## src/rtl/led_pkg.sv

```systemverilog
// led_pkg: shared state encoding and default sizing for the LED sequencer
package led_pkg;
  localparam logic [1:0] ST_IDLE = 2'd0;
  localparam logic [1:0] ST_RUN = 2'd1;
  localparam logic [1:0] ST_PAUSE = 2'd2;
  localparam int DEF_TICK_DIV = 100000000;
  localparam int DEF_PRE_W = 27;
  localparam int DEF_LED_W = 4;
endpackage

```

## src/rtl/led_seq_ctrl_if.sv

```systemverilog
// led_seq_ctrl_if: board buttons/switches in, LED display signals out
interface led_seq_ctrl_if
  import led_pkg::*;
#(
  parameter int LED_W = DEF_LED_W
);
  logic btn_start;
  logic btn_stop;
  logic btn_step;
  logic dir;
  logic [LED_W-1:0] limit;
  logic [LED_W-1:0] led;
  logic tick;
  logic wrap;
  logic running;
  modport master (
    output btn_start, btn_stop, btn_step, dir, limit,
    input led, tick, wrap, running
  );
  modport slave (
    input btn_start, btn_stop, btn_step, dir, limit,
    output led, tick, wrap, running
  );
endinterface

```

## src/rtl/btn_edge.sv

```systemverilog
// btn_edge: two-flop synchroniser followed by a single-cycle rising-edge pulse
module btn_edge (
  input logic clk,
  input logic clr_n,
  input logic btn,
  output logic press
);
  logic sync1_q, sync2_q, prev_q;
  always_ff @(posedge clk or negedge clr_n)
    if (!clr_n) begin
      sync1_q <= 1'b0;
      sync2_q <= 1'b0;
      prev_q <= 1'b0;
    end else begin
      sync1_q <= btn;
      sync2_q <= sync1_q;
      prev_q <= sync2_q;
    end
  assign press = sync2_q & ~prev_q;
endmodule

```

## src/rtl/led_seq_ctrl.sv

```systemverilog
// led_seq_ctrl: run/pause/step sequencer owning the LED count, its prescaler
// and the wrap/direction advance rule
module led_seq_ctrl
  import led_pkg::*;
#(
  parameter int TICK_DIV = DEF_TICK_DIV,
  parameter int PRE_W = DEF_PRE_W,
  parameter int LED_W = DEF_LED_W
) (
  input logic clk,
  input logic clr_n,
  led_seq_ctrl_if.slave bus
);
  logic start_p, stop_p, step_p, adv;
  logic [1:0] state_q, state_d;
  logic [PRE_W-1:0] pre_q, pre_d;
  logic [LED_W-1:0] led_q, led_d;
  logic tick_q, tick_d, wrap_q, wrap_d, running_q, running_d;
  btn_edge u_start (.clk(clk), .clr_n(clr_n), .btn(bus.btn_start), .press(start_p));
  btn_edge u_stop (.clk(clk), .clr_n(clr_n), .btn(bus.btn_stop), .press(stop_p));
  btn_edge u_step (.clk(clk), .clr_n(clr_n), .btn(bus.btn_step), .press(step_p));
  // {wrap, next led}; a down count above a lowered limit clamps without wrapping
  function automatic logic [LED_W:0] next_led(input logic [LED_W-1:0] cur,
                                              input logic [LED_W-1:0] lim,
                                              input logic down);
    if (!down) return (cur >= lim) ? {1'b1, {LED_W{1'b0}}} : {1'b0, cur + LED_W'(1)};
    return (cur == '0) ? {1'b1, lim} : (cur > lim) ? {1'b0, lim} : {1'b0, cur - LED_W'(1)};
  endfunction
  always_comb begin
    state_d = state_q;
    pre_d = pre_q;
    led_d = led_q;
    adv = 1'b0;
    case (state_q)
      ST_IDLE: begin
        led_d = '0;
        pre_d = '0;
        state_d = (start_p && !stop_p) ? ST_RUN : ST_IDLE;
      end
      ST_RUN: begin
        // stop beats a coinciding terminal count, leaving the prescaler at TICK_DIV-1
        adv = !stop_p && (pre_q == PRE_W'(TICK_DIV - 1));
        pre_d = stop_p ? pre_q : adv ? '0 : pre_q + PRE_W'(1);
        state_d = stop_p ? ST_PAUSE : ST_RUN;
      end
      ST_PAUSE: begin
        adv = !stop_p && !start_p && step_p;
        state_d = stop_p ? ST_IDLE : start_p ? ST_RUN : ST_PAUSE;
        led_d = stop_p ? '0 : led_q;
        pre_d = stop_p ? '0 : pre_q;
      end
      default: begin
        state_d = ST_IDLE;
        led_d = '0;
        pre_d = '0;
      end
    endcase
    {wrap_d, led_d} = adv ? next_led(led_q, bus.limit, bus.dir) : {1'b0, led_d};
    tick_d = adv;
    running_d = state_d == ST_RUN;
  end
  always_ff @(posedge clk or negedge clr_n)
    if (!clr_n) begin
      state_q <= ST_IDLE;
      pre_q <= '0;
      led_q <= '0;
      tick_q <= 1'b0;
      wrap_q <= 1'b0;
      running_q <= 1'b0;
    end else begin
      state_q <= state_d;
      pre_q <= pre_d;
      led_q <= led_d;
      tick_q <= tick_d;
      wrap_q <= wrap_d;
      running_q <= running_d;
    end
  assign bus.led = led_q;
  assign bus.tick = tick_q;
  assign bus.wrap = wrap_q;
  assign bus.running = running_q;
endmodule
```

## src/flat_wrapper.sv

```systemverilog
// flat-port wrapper written by rule: the top's interface ports become plain ports
module led_seq_ctrl_flat import led_pkg::*;
#(
  parameter int TICK_DIV = DEF_TICK_DIV,
  parameter int PRE_W = DEF_PRE_W,
  parameter int LED_W = DEF_LED_W
)
  (clk, clr_n, bus_btn_start, bus_btn_stop, bus_btn_step, bus_dir, bus_limit, bus_led, bus_tick, bus_wrap, bus_running);
  led_seq_ctrl_if #(.LED_W(LED_W)) bus_i ();
  input logic clk;
  input logic clr_n;
  input wire logic [$bits(bus_i.btn_start)-1:0] bus_btn_start;
  input wire logic [$bits(bus_i.btn_stop)-1:0] bus_btn_stop;
  input wire logic [$bits(bus_i.btn_step)-1:0] bus_btn_step;
  input wire logic [$bits(bus_i.dir)-1:0] bus_dir;
  input wire logic [$bits(bus_i.limit)-1:0] bus_limit;
  output wire logic [$bits(bus_i.led)-1:0] bus_led;
  output wire logic [$bits(bus_i.tick)-1:0] bus_tick;
  output wire logic [$bits(bus_i.wrap)-1:0] bus_wrap;
  output wire logic [$bits(bus_i.running)-1:0] bus_running;
  assign bus_i.btn_start = bus_btn_start;
  assign bus_i.btn_stop = bus_btn_stop;
  assign bus_i.btn_step = bus_btn_step;
  assign bus_i.dir = bus_dir;
  assign bus_i.limit = bus_limit;
  assign bus_led = bus_i.led;
  assign bus_tick = bus_i.tick;
  assign bus_wrap = bus_i.wrap;
  assign bus_running = bus_i.running;
  led_seq_ctrl #(.TICK_DIV(TICK_DIV), .PRE_W(PRE_W), .LED_W(LED_W)) u_core (.clk(clk), .clr_n(clr_n), .bus(bus_i));
endmodule
```

## config.mk

```make
export PLATFORM = ihp-sg13g2
export DESIGN_NAME = led_seq_ctrl_flat
export DESIGN_NICKNAME = d
export VERILOG_FILES = /design/src/rtl/led_pkg.sv /design/src/rtl/led_seq_ctrl_if.sv /design/src/rtl/btn_edge.sv /design/src/rtl/led_seq_ctrl.sv /design/src/flat_wrapper.sv
export SDC_FILE = /design/constraint.sdc
export NUM_CORES = 1
export LEC_CHECK = 0
export ABC_CLOCK_PERIOD_IN_PS = 4190
export BUFFER_PORTS_ARGS = -buffer_cell sg13g2_buf_4
export CAP_MARGIN = 20
export CORE_MARGIN = 20
export CORE_UTILIZATION = 40
export DETAILED_ROUTE_END_ITERATION = 6
export PLACE_DENSITY = 0.62
export SYNTH_ARGS = -nofsm -noshare
export SYNTH_HDL_FRONTEND = slang
export SYNTH_SLANG_ARGS = --single-unit
```

## constraint.sdc

```tcl
create_clock -name clk -period 4.19 [get_ports clk]
set_clock_uncertainty 0.05 [all_clocks]
set_input_delay 0.419 -clock clk [delete_from_list [all_inputs] [get_ports clk]]
set_output_delay 0.419 -clock clk [all_outputs]
set_load 0.005 [all_outputs]
```

==> results of run 1 <==
-- critical path, stage by stage, from the launching register on --
cell and delay, ps:
dfrbpq_1 220, and3_1 200, nand4_1 240, buf_1 200, nor4_2 270, nor2b_1 190
nand4_1 130, o21ai_1 50
-- registers in the layout (all words and copies together), names as in the netlist --
signal	cells
u_core.u_step.prev_q	1
u_core.u_start.sync1_q	1
u_core.bus.tick	1
u_core.bus.led	4
u_core.pre_q	27
u_core.u_start.prev_q	1
u_core.u_step.sync2_q	1
u_core.bus.running	1
u_core.u_stop.sync1_q	1
u_core.u_step.sync1_q	1
u_core.state_q	1
u_core.u_stop.sync2_q	1
u_core.u_start.sync2_q	1
u_core.u_stop.prev_q	1
u_core.bus.wrap	1
-- cell families (layout without fill, tap and decap cells) --
kind of cell           after synthesis  in the layout  synth area share [%]
AO/OA/AOI/OAI                       75             75                  16.3
flip-flops                          44             44                  46.7
multiplexers                         3              3                  1.18
AND/OR/NAND/NOR                    146            146                  29.0
buffers and inverters               22             56                  3.30
XOR/XNOR                            11             11                  3.46
-- stage by stage --
| stage | util, % | instance area [um2] | hold WS, ps |
|---|---|---|---|
| after floorplan | - | 4620 | 134 |
| after global placement | 44.6 | 4870 | 134 |
| after detailed placement | 44.6 | 4870 | 134 |
| after CTS | 46.0 | 5020 | 144 |
| after global routing | 46.0 | 5020 | 150 |
| final | 46.0 | 5020 | 143 |
-- final timing paths --
path,startpoint,to,slack (ps)
setup / recovery,u_core.pre_q[4],u_core.pre_q[26],2520
hold / removal,u_core.u_start.sync1_q,u_core.u_start.sync2_q,140
setup reg to reg,u_core.pre_q[4],u_core.pre_q[26],2520
hold reg to reg,u_core.u_start.sync1_q,u_core.u_start.sync2_q,140
max in group asynchronous,clr_n,u_core.pre_q[14],2830
min in group asynchronous,clr_n,u_core.u_start.sync2_q,350
-- final cells by class --
class | instances | area, um2 | area share [%]
flip-flops and latches | 44 | 2160 | 42.9
inverters | 13 | 70.8 | 1.41
multi-input cells | 235 | 2310 | 46.0
repair buffers | 30 | 334 | 6.65
clock buffers | 9 | 131 | 2.60
clock inverters | 4 | 21.8 | 0.434
-- per-layer routing --
layer   global-route usage (%)  up-vias  part of all wire [%]
Metal4                       0        0                   2.5
Metal1                       -     1162                     -
Metal3                    9.03       48                    47
Metal2                    12.3     1019                    51
Metal5                       0        -                     0
-- cell usage in the layout, fill, tap and decap left out --
cell type,instances
dfrbpq_1,44
nand2_1,37
o21ai_1,33
buf_4,25
a21oi_1,24
nor2_1,21
inv_1,17
buf_1,14
nand2b_1,13
and2_1,13
nor3_1,10
nand4_1,10
nand3_1,10
nor2b_1,9
a21o_1,9
xor2_1,8
a221oi_1,7
nor4_1,5
nor4_2,4
and3_1,4
or2_1,3
mux2_1,3
xnor2_1,3
and4_1,2
a22oi_1,2
or3_1,2
or4_1,1
nand3b_1,1
nor2_2,1
-- where the power goes --
group          switching [uW]  internal, uW
Combinational            55.0          31.7
Clock                    93.0          81.8
Sequential               7.99           583
Total                     156           697
==> out/results.ini, run 1 <==
[routing]
metal3WireLength_mm = 3.77
drc = 0
drtAntennaViolNets = 0
wl_mm = 8.03
via_per_inst = 6.65
post_drt_wl_per_cell_um = 24.0
drt-initial-drc-count = 118
detail_route.first_pass.iterations = 4
wl_metal2_mm = 4.06
dr_wl_metal4_um = 200
dr_total_vias = 2229

[floorplanning]
tapCellCount = 0
ios = 17
dieArea_um2 = 21700
core_area_um2 = 10900
fp.dieW_um = 147
start_util_pct = 42.3
rows = 27
chipHeight_um = 147

[pwr]
p_leak_uw = 0.382
power_uw = 853
powerDensity_nw_per_um2 = 170
ir_drop_uv = 1560

[final_layout]
fin_cells = 335
area_delta_synth_final_pct = 8.76
diodes = 0
finalNetCount = 343
drive_gt1_share_pct = 8.96
nFillCells = 696

[run_status]
outcome = finished, final reports clean

[clock_network]
cts_root_buf = buf_4
htreeDepth = 3
clk_pin_slew_ps = 50
clock_latency_ps = 230
cts_sinks = 44
cts_buffers = 9
clock_path_buffers = 2
ctsResizeCount = 0
cts_tree = done
hold_buffers = 0
cts_setup_buffers = 0

[global_routing]
grt_pass1_vias = 2289
grt_usage_pct = 5.25
grt_start_max_net_pins = 9
grt_overflow = 0
grt_pass1_wl_mm = 13.2
antenna_found_initial = 0

[synth]
synth_flop_cell = dfrbpq_1
ys_top_cells_by_count = 44 x dfrbpq_1, 37 x nand2_1, 33 x o21ai_1, 24 x a21oi_1, 21 x nor2_1
synth_top_area_cell = dfrbpq_1
avgSynthCellArea_um2 = 15.3
syn-num-nets = 311
yosysWarnings = 1
ys_ff_latch = 44
seq_area_frac_synth_pct = 46.7
synth_area_leaders = dfrbpq_1 47%, o21ai_1 6.5%, nand2_1 5.8%
synth.most_common_cell = dfrbpq_1
synth.distinct_cells = 30
synthCells = 301
synth_top_area_share_pct = 46.7
syn_area_um2 = 4620

[timing]
timing.final.crit_share_pct = 39.9
min_period_ps = 1670
worst_pin_slew_ps = 386
finalSetupViolCount = 0
finalHoldViolations = 0
drv_fanout = 0
fmax_mhz = 598
setup_ws_ps = 2520
rsz0062_at_grt = no
maxSlewViolCount = 0
setup_tns_ps = 0
max_slew_margin_pct = 84.6

[place]
place.gp.congestion = 0.483
dpl_worst_slack_ps = 2520
dp.cells = 322
io_buffers = 16
place_hpwl_mm = 6.13

[worst_setup_path]
cp_data_required_time_ps = 4240
crit_path_max_fanout = 7
worstSetupEndpointType = flop
crit_path_start_kind = flop
worstPathArrival_ps = 1720
rr_worst_depth = 7
worst-setup-path-type = reg2reg

[hold_path]
worstHoldPathType = reg2reg
whs_path_depth = 0

[run]
max_cap_viol_count = 0

No activity file was read; power rests on OpenSTA's default activity.
==> run 2: changes to the inputs <==
--- a/config.mk
+++ b/config.mk
@@ -5,13 +5,13 @@
 export SDC_FILE = /design/constraint.sdc
 export NUM_CORES = 1
 export LEC_CHECK = 0
-export ABC_CLOCK_PERIOD_IN_PS = 4190
+export ABC_CLOCK_PERIOD_IN_PS = 1500
 export BUFFER_PORTS_ARGS = -buffer_cell sg13g2_buf_4
 export CAP_MARGIN = 20
 export CORE_MARGIN = 20
 export CORE_UTILIZATION = 40
 export DETAILED_ROUTE_END_ITERATION = 6
-export PLACE_DENSITY = 0.62
+export PLACE_DENSITY = 0.64
 export SYNTH_ARGS = -nofsm -noshare
 export SYNTH_HDL_FRONTEND = slang
 export SYNTH_SLANG_ARGS = --single-unit
==> constraint.sdc (replaced) <==
create_clock -name clk -period 1.5 [get_ports clk]
set_clock_uncertainty 0.05 [all_clocks]
set_input_delay 0.15 -clock clk [delete_from_list [all_inputs] [get_ports clk]]
set_output_delay 0.15 -clock clk [all_outputs]
set_load 0.005 [all_outputs]
==> run 2 against run 1 <==
Final area increased by 6.0%. Non-clock buffer count grew 28. Worst setup slack got worse by 2500 ps. Worst hold slack lost 66 ps. Combinational power increased to 3.0 times the previous value. Final cell count rose by 8.4%. Routed wire length grew 2.2%. Sequential power rose to 2.8 times the previous value.
==> out/results.ini, run 2 (same netlist as run 1, synthesis figures left out) <==
[floorplanning]
rows = 27  ; unchanged
start_util_pct = 42.3  ; unchanged
tapCellCount = 0  ; unchanged
core_area_um2 = 10900  ; unchanged
chipHeight_um = 147  ; unchanged
dieArea_um2 = 21700  ; unchanged
ios = 17  ; unchanged
fp.dieW_um = 147  ; unchanged

[pwr]
ir_drop_uv = 4110  ; +160%
swShare_pct = 18.4  ; +0.13 points
p_switching_uw = 444  ; +180%
seq_power_share_pct = 68.8  ; -0.5 points
combinationalPowerShare_pct = 10.8  ; +0.6 points
p_leak_uw = 0.372  ; -2.6%
pwr-share-clk_pct = 20.4  ; about the same
powerDensity_nw_per_um2 = 453  ; +170%
p_int_uw = 1970  ; +180%

[final_layout]
finalNetCount = 371  ; +8.2%
fin_util_pct = 48.7  ; +2.7 points
final_cell_mix = 40 x dfrbpq_1, 37 x nand2_1, 33 x o21ai_1
drive_gt1_share_pct = 12.9  ; +4.0 points
largest_reg_flops = 27  ; unchanged
area_delta_synth_final_pct = 15.2
largest-register = u_core.pre_q
diodes = 0  ; unchanged
layout_commonest_cell = dfrbpq_1
nFillCells = 649  ; -6.8%

[routing]
detail_route.first_pass.iterations = 4  ; unchanged
via_per_inst = 6.44  ; -3.2%
drt-initial-drc-count = 120  ; +1.7%
drtAntennaViolNets = 0  ; unchanged
post_drt_wl_per_cell_um = 22.6  ; -5.7%
drc = 0  ; unchanged
wl_mm = 8.20  ; +2.2%
dr_total_vias = 2337  ; +4.8%

[timing]
setup_tns_ps = 0  ; unchanged
finalSetupViolCount = 0  ; unchanged
worst_pin_slew_ps = 315  ; -71.2 ps
setup_ws_ps = 49.9  ; -2470 ps
fmax_mhz = 690  ; +15%
finalHoldViolations = 0  ; unchanged
min_period_ps = 1450  ; -222 ps
max_slew_margin_pct = 87.4  ; +2.8 points
maxSlewViolCount = 0  ; unchanged
drv_fanout = 0  ; unchanged
timing.final.crit_share_pct = 96.7  ; +57 points
rsz0062_at_grt = yes

[clock_network]
clk_pin_slew_ps = 40  ; about the same
cts_tree = done
clock_path_buffers = 2  ; unchanged
cts_buffers = 9  ; unchanged
cts_root_buf = buf_4
cts_sinks = 44  ; unchanged
clock_latency_ps = 220  ; about the same
htreeDepth = 3  ; unchanged

[run]
max_cap_viol_count = 0  ; unchanged

[global_routing]
grt_start_max_net_pins = 9  ; unchanged
grt_usage_pct = 5.31  ; +0.056 points
grt_pass1_wl_mm = 13.6  ; +3.0%
grt_pass1_vias = 2351  ; +2.7%
grt_overflow = 0  ; unchanged
antenna_found_initial = 0  ; unchanged

[worst_setup_path]
cp_data_required_time_ps = 1540  ; -2700 ps
worstPathArrival_ps = 1490  ; -230 ps
worst-setup-path-type = reg2reg
crit_path_max_fanout = 3  ; -4
crit_path_start_kind = flop
worstSetupEndpointType = flop

[place]
dpl_worst_slack_ps = 31.8  ; -2490 ps
place.gp.congestion = 0.479  ; -0.68%
place_hpwl_mm = 6.30  ; +2.8%
io_buffers = 16  ; unchanged

[hold_path]
worstHoldPathType = in2async

[run_status]
outcome = finished, final reports clean

-- run 2: cell types whose count changed in the layout (fill, tap and decap cells not counted), sizes merged --
cell,before,now
buf,39,64
dlygate4sd3,0,3
-- run 2: layout make-up --
class | instances | area, um2 | area share (%)
Clock buffer | 9 | 131 | 2.45
Clock inverter | 4 | 21.8 | 0.409
Inverter | 13 | 70.8 | 1.33
Multi-Input combinational cell | 235 | 2340 | 43.9
Sequential cell | 44 | 2160 | 40.6
Timing Repair Buffer | 58 | 601 | 11.3
-- run 2: worst paths after layout --
check,startpoint,depth (start not counted),slack (ps),end
max,u_core.pre_q[5],8,50,u_core.bus.led[1]
min,clr_n,1,80,u_core.pre_q[6]
max reg2reg,u_core.pre_q[5],8,50,u_core.bus.led[1]
min reg2reg,u_core.u_start.sync1_q,0,150,u_core.u_start.sync2_q
max in group asynchronous,clr_n,3,880,u_core.pre_q[13]
min in group clk,bus_dir,3,100,u_core.bus.led[1]
-- run 2: critical path, stage by stage, from the launching register on --
cell      delay, ps
dfrbpq_1        210
and3_2          180
nand4_1         130
buf_2           120
buf_1            70
or4_1           230
a221oi_1        180
a22oi_1         100
o21ai_1          50
-- run 2: metrics by stage --
stage	cell area, um2	hold slack, ps	total power (uW)	instances
floorplan	4620	132	1820	301
finish	5320	76.8	2410	363
global route	5320	47.4	2500	363
global placement	5040	136	1930	342
detailed placement	5040	134	1930	342
CTS	5240	58.5	2420	358
-- run 2: metal layers --
layer	up-vias	routed length, um	GRT usage, %
Metal2	1053	4000	12.4
Metal3	58	3810	9.18
Metal1	1224	-	-
Metal5	-	28	0
Metal4	2	362	0
-- run 2: power groups by stage --
stage          Sequential [uW]  Combinational (uW)  Clock (uW)
2_1_floorplan             1670                 157           0
3_3_place_gp              1670                 254           0
3_5_place_dp              1670                 253           0
4_1_cts                   1650                 260         509
5_1_grt                   1660                 287         552
6_report                  1660                 260         492
-- run 2: timing repair --
action,in CTS,in global routing
gates resized for setup,0,10
hold buffers,3,0
endpoints found under the hold margin,3,0
setup buffers,0,5
endpoints found under the setup margin,0,16
==> run 3: changes to the inputs <==
--- a/config.mk
+++ b/config.mk
@@ -12,6 +12,8 @@
 export CORE_UTILIZATION = 40
 export DETAILED_ROUTE_END_ITERATION = 6
 export PLACE_DENSITY = 0.64
+export RECOVER_POWER = 100
+export SKIP_CTS_REPAIR_TIMING = 1
 export SYNTH_ARGS = -nofsm -noshare
 export SYNTH_HDL_FRONTEND = slang
 export SYNTH_SLANG_ARGS = --single-unit
==> run 3 against run 2 <==
Non-clock buffer count did not move. Worst setup slack got worse by 8.7 ps. Combinational power fell by 2%. Via count rose by 0.21%. Die area did not move. Fmax fell by 0.60%. Sequential cell count did not move. Routed wire length rose by 0.44%. Register-to-register slack barely moved. Largest cell class unchanged.
==> out/results.ini, run 3 (same netlist as run 1, synthesis figures left out) <==
[timing]
max_slew_margin_pct = 87.4  ; about the same
finalHoldViolations = 0  ; unchanged
fmax_mhz = 685  ; -0.60%
finalSetupViolCount = 0  ; unchanged
rsz0062_at_grt = yes
worst_pin_slew_ps = 316  ; +0.534 ps
min_period_ps = 1460  ; +8.71 ps
timing.final.crit_share_pct = 97.3  ; +0.58 points
setup_ws_ps = 41.2  ; -8.71 ps
drv_fanout = 0  ; unchanged
setup_tns_ps = 0  ; unchanged
maxSlewViolCount = 0  ; unchanged

[global_routing]
grt_usage_pct = 5.32  ; +0.014 points
grt_overflow = 0  ; unchanged
grt_start_max_net_pins = 9  ; unchanged
grt_pass1_wl_mm = 13.6  ; about the same
grt_pass1_vias = 2346  ; -0.21%
antenna_found_initial = 0  ; unchanged

[place]
place_hpwl_mm = 6.30  ; unchanged
place.gp.congestion = 0.479  ; unchanged
dpl_cell_area_um2 = 5040  ; unchanged
dpl_worst_slack_ps = 31.8  ; unchanged
io_buffers = 16  ; unchanged
dp.cells = 342  ; unchanged

[pwr]
ir_drop_uv = 4080  ; -0.83%
powerDensity_nw_per_um2 = 454  ; +0.18%
p_leak_uw = 0.371  ; -0.29%

[worst_setup_path]
worstSetupEndpointType = flop
cp_data_required_time_ps = 1560  ; +20 ps
worst-setup-path-type = reg2reg
r2r_end = u_core.bus.led[0]
crit_path_start_kind = flop
r2r_slack_ps = 40  ; about the same
worstPathArrival_ps = 1520  ; +30 ps
r2r_start = u_core.pre_q[5]
rr_worst_depth = 8  ; unchanged
crit_path_max_fanout = 5  ; +2

[routing]
dr_total_vias = 2342  ; +0.21%
wl_mm = 8.24  ; +0.44%
drc = 0  ; unchanged
drtAntennaViolNets = 0  ; unchanged
post_drt_wl_per_cell_um = 22.7  ; +0.44%
drt-initial-drc-count = 95  ; -21%
via_per_inst = 6.45  ; +0.21%
detail_route.first_pass.iterations = 4  ; unchanged

[floorplanning]
dieArea_um2 = 21700  ; unchanged
fp.dieW_um = 147  ; unchanged
chipHeight_um = 147  ; unchanged
core_area_um2 = 10900  ; unchanged
tapCellCount = 0  ; unchanged
rows = 27  ; unchanged
start_util_pct = 42.3  ; unchanged
ios = 17  ; unchanged

[final_layout]
seq_area_um2 = 2160  ; unchanged
multi_input_area_um2 = 2330  ; about the same
design_area_um2 = 5300  ; -0.34%
layout_commonest_cell = dfrbpq_1
diodes = 0  ; unchanged
drive_gt1_share_pct = 9.09  ; -3.9 points
fin_cells = 363  ; unchanged
final_cell_mix = 40 x dfrbpq_1, 37 x nand2_1, 34 x buf_1
nFillCells = 650  ; +0.15%
finalNetCount = 371  ; unchanged
area_delta_synth_final_pct = 14.9
largest_reg_flops = 27  ; unchanged
fin_util_pct = 48.5  ; -0.17 points
largest-register = u_core.pre_q

[run]
max_cap_viol_count = 0  ; unchanged

[hold_path]
worstHoldPathType = in2reg
whs_path_depth = 3
hold_path.startpoint = bus_dir
min_to = u_core.bus.led[1]

[clock_network]
cts_root_buf = buf_4
clock_path_buffers = 2  ; unchanged
htreeDepth = 3  ; unchanged
cts_tree = done
cts_buffers = 9  ; unchanged
clock_latency_ps = 220  ; about the same
cts_sinks = 44  ; unchanged
clk_pin_slew_ps = 40  ; about the same

[run_status]
outcome = finished, final reports clean

==> run 3: cell types whose count changed in the layout (fill, tap and decap cells not counted) <==
cell | previous run | this run
buf_4 | 29 | 17
dlygate4sd2_1 | 0 | 10
buf_1 | 31 | 34
and2_1 | 12 | 13
and2_2 | 1 | 0
buf_2 | 4 | 3
==> run 3: layer usage <==
metal / vias up / track usage [%] / wire length, um
Metal3: 57 / 9.23 / 3830
Metal1: 1223 / - / -
Metal2: 1062 / 12.4 / 4130
Metal4: 0 / 0 / 285
Metal5: - / 0 / 0
==> run 3: worst max path at each step <==
| stage | start | to | cells past startpoint |
|---|---|---|---|
| floorplan | u_core.pre_q[4] | u_core.bus.led[0] | 7 |
| global placement | u_core.pre_q[12] | u_core.pre_q[15] | 7 |
| detailed placement | u_core.pre_q[4] | u_core.pre_q[23] | 8 |
| CTS | u_core.pre_q[4] | u_core.pre_q[23] | 8 |
| global route | u_core.pre_q[5] | u_core.bus.led[2] | 8 |
| finish | u_core.pre_q[5] | u_core.bus.led[0] | 8 |
==> run 3: cell type report <==
| class | count | area share, % |
|---|---|---|
| clock buffers | 9 | 2.46 |
| repair buffers | 58 | 11.0 |
| multi-input cells | 235 | 44.0 |
| inverters | 13 | 1.33 |
| flip-flops and latches | 44 | 40.8 |
| clock inverters | 4 | 0.411 |
==> run 3: power breakdown <==
group / internal, uW / total (uW) / switching (uW)
logic: 99.7 / 256 / 156
clock network: 229 / 493 / 264
registers: 1630 / 1660 / 23.9
==> run 3: stage by stage <==
step | hold WS [ps] | total power, uW
finish | 101 | 2410
detailed placement | 134 | 1930
floorplan | 132 | 1820
CTS | -56.3 | 2420
global placement | 136 | 1930
global route | 97.2 | 2490
==> run 3: critical path, stage by stage (launching register included) <==
cell      delay (ps)
dfrbpq_1         210
and3_2           180
nand4_1          130
buf_2            120
buf_1             70
or4_1            230
and2_1           140
nor3_1           120
or3_1            100
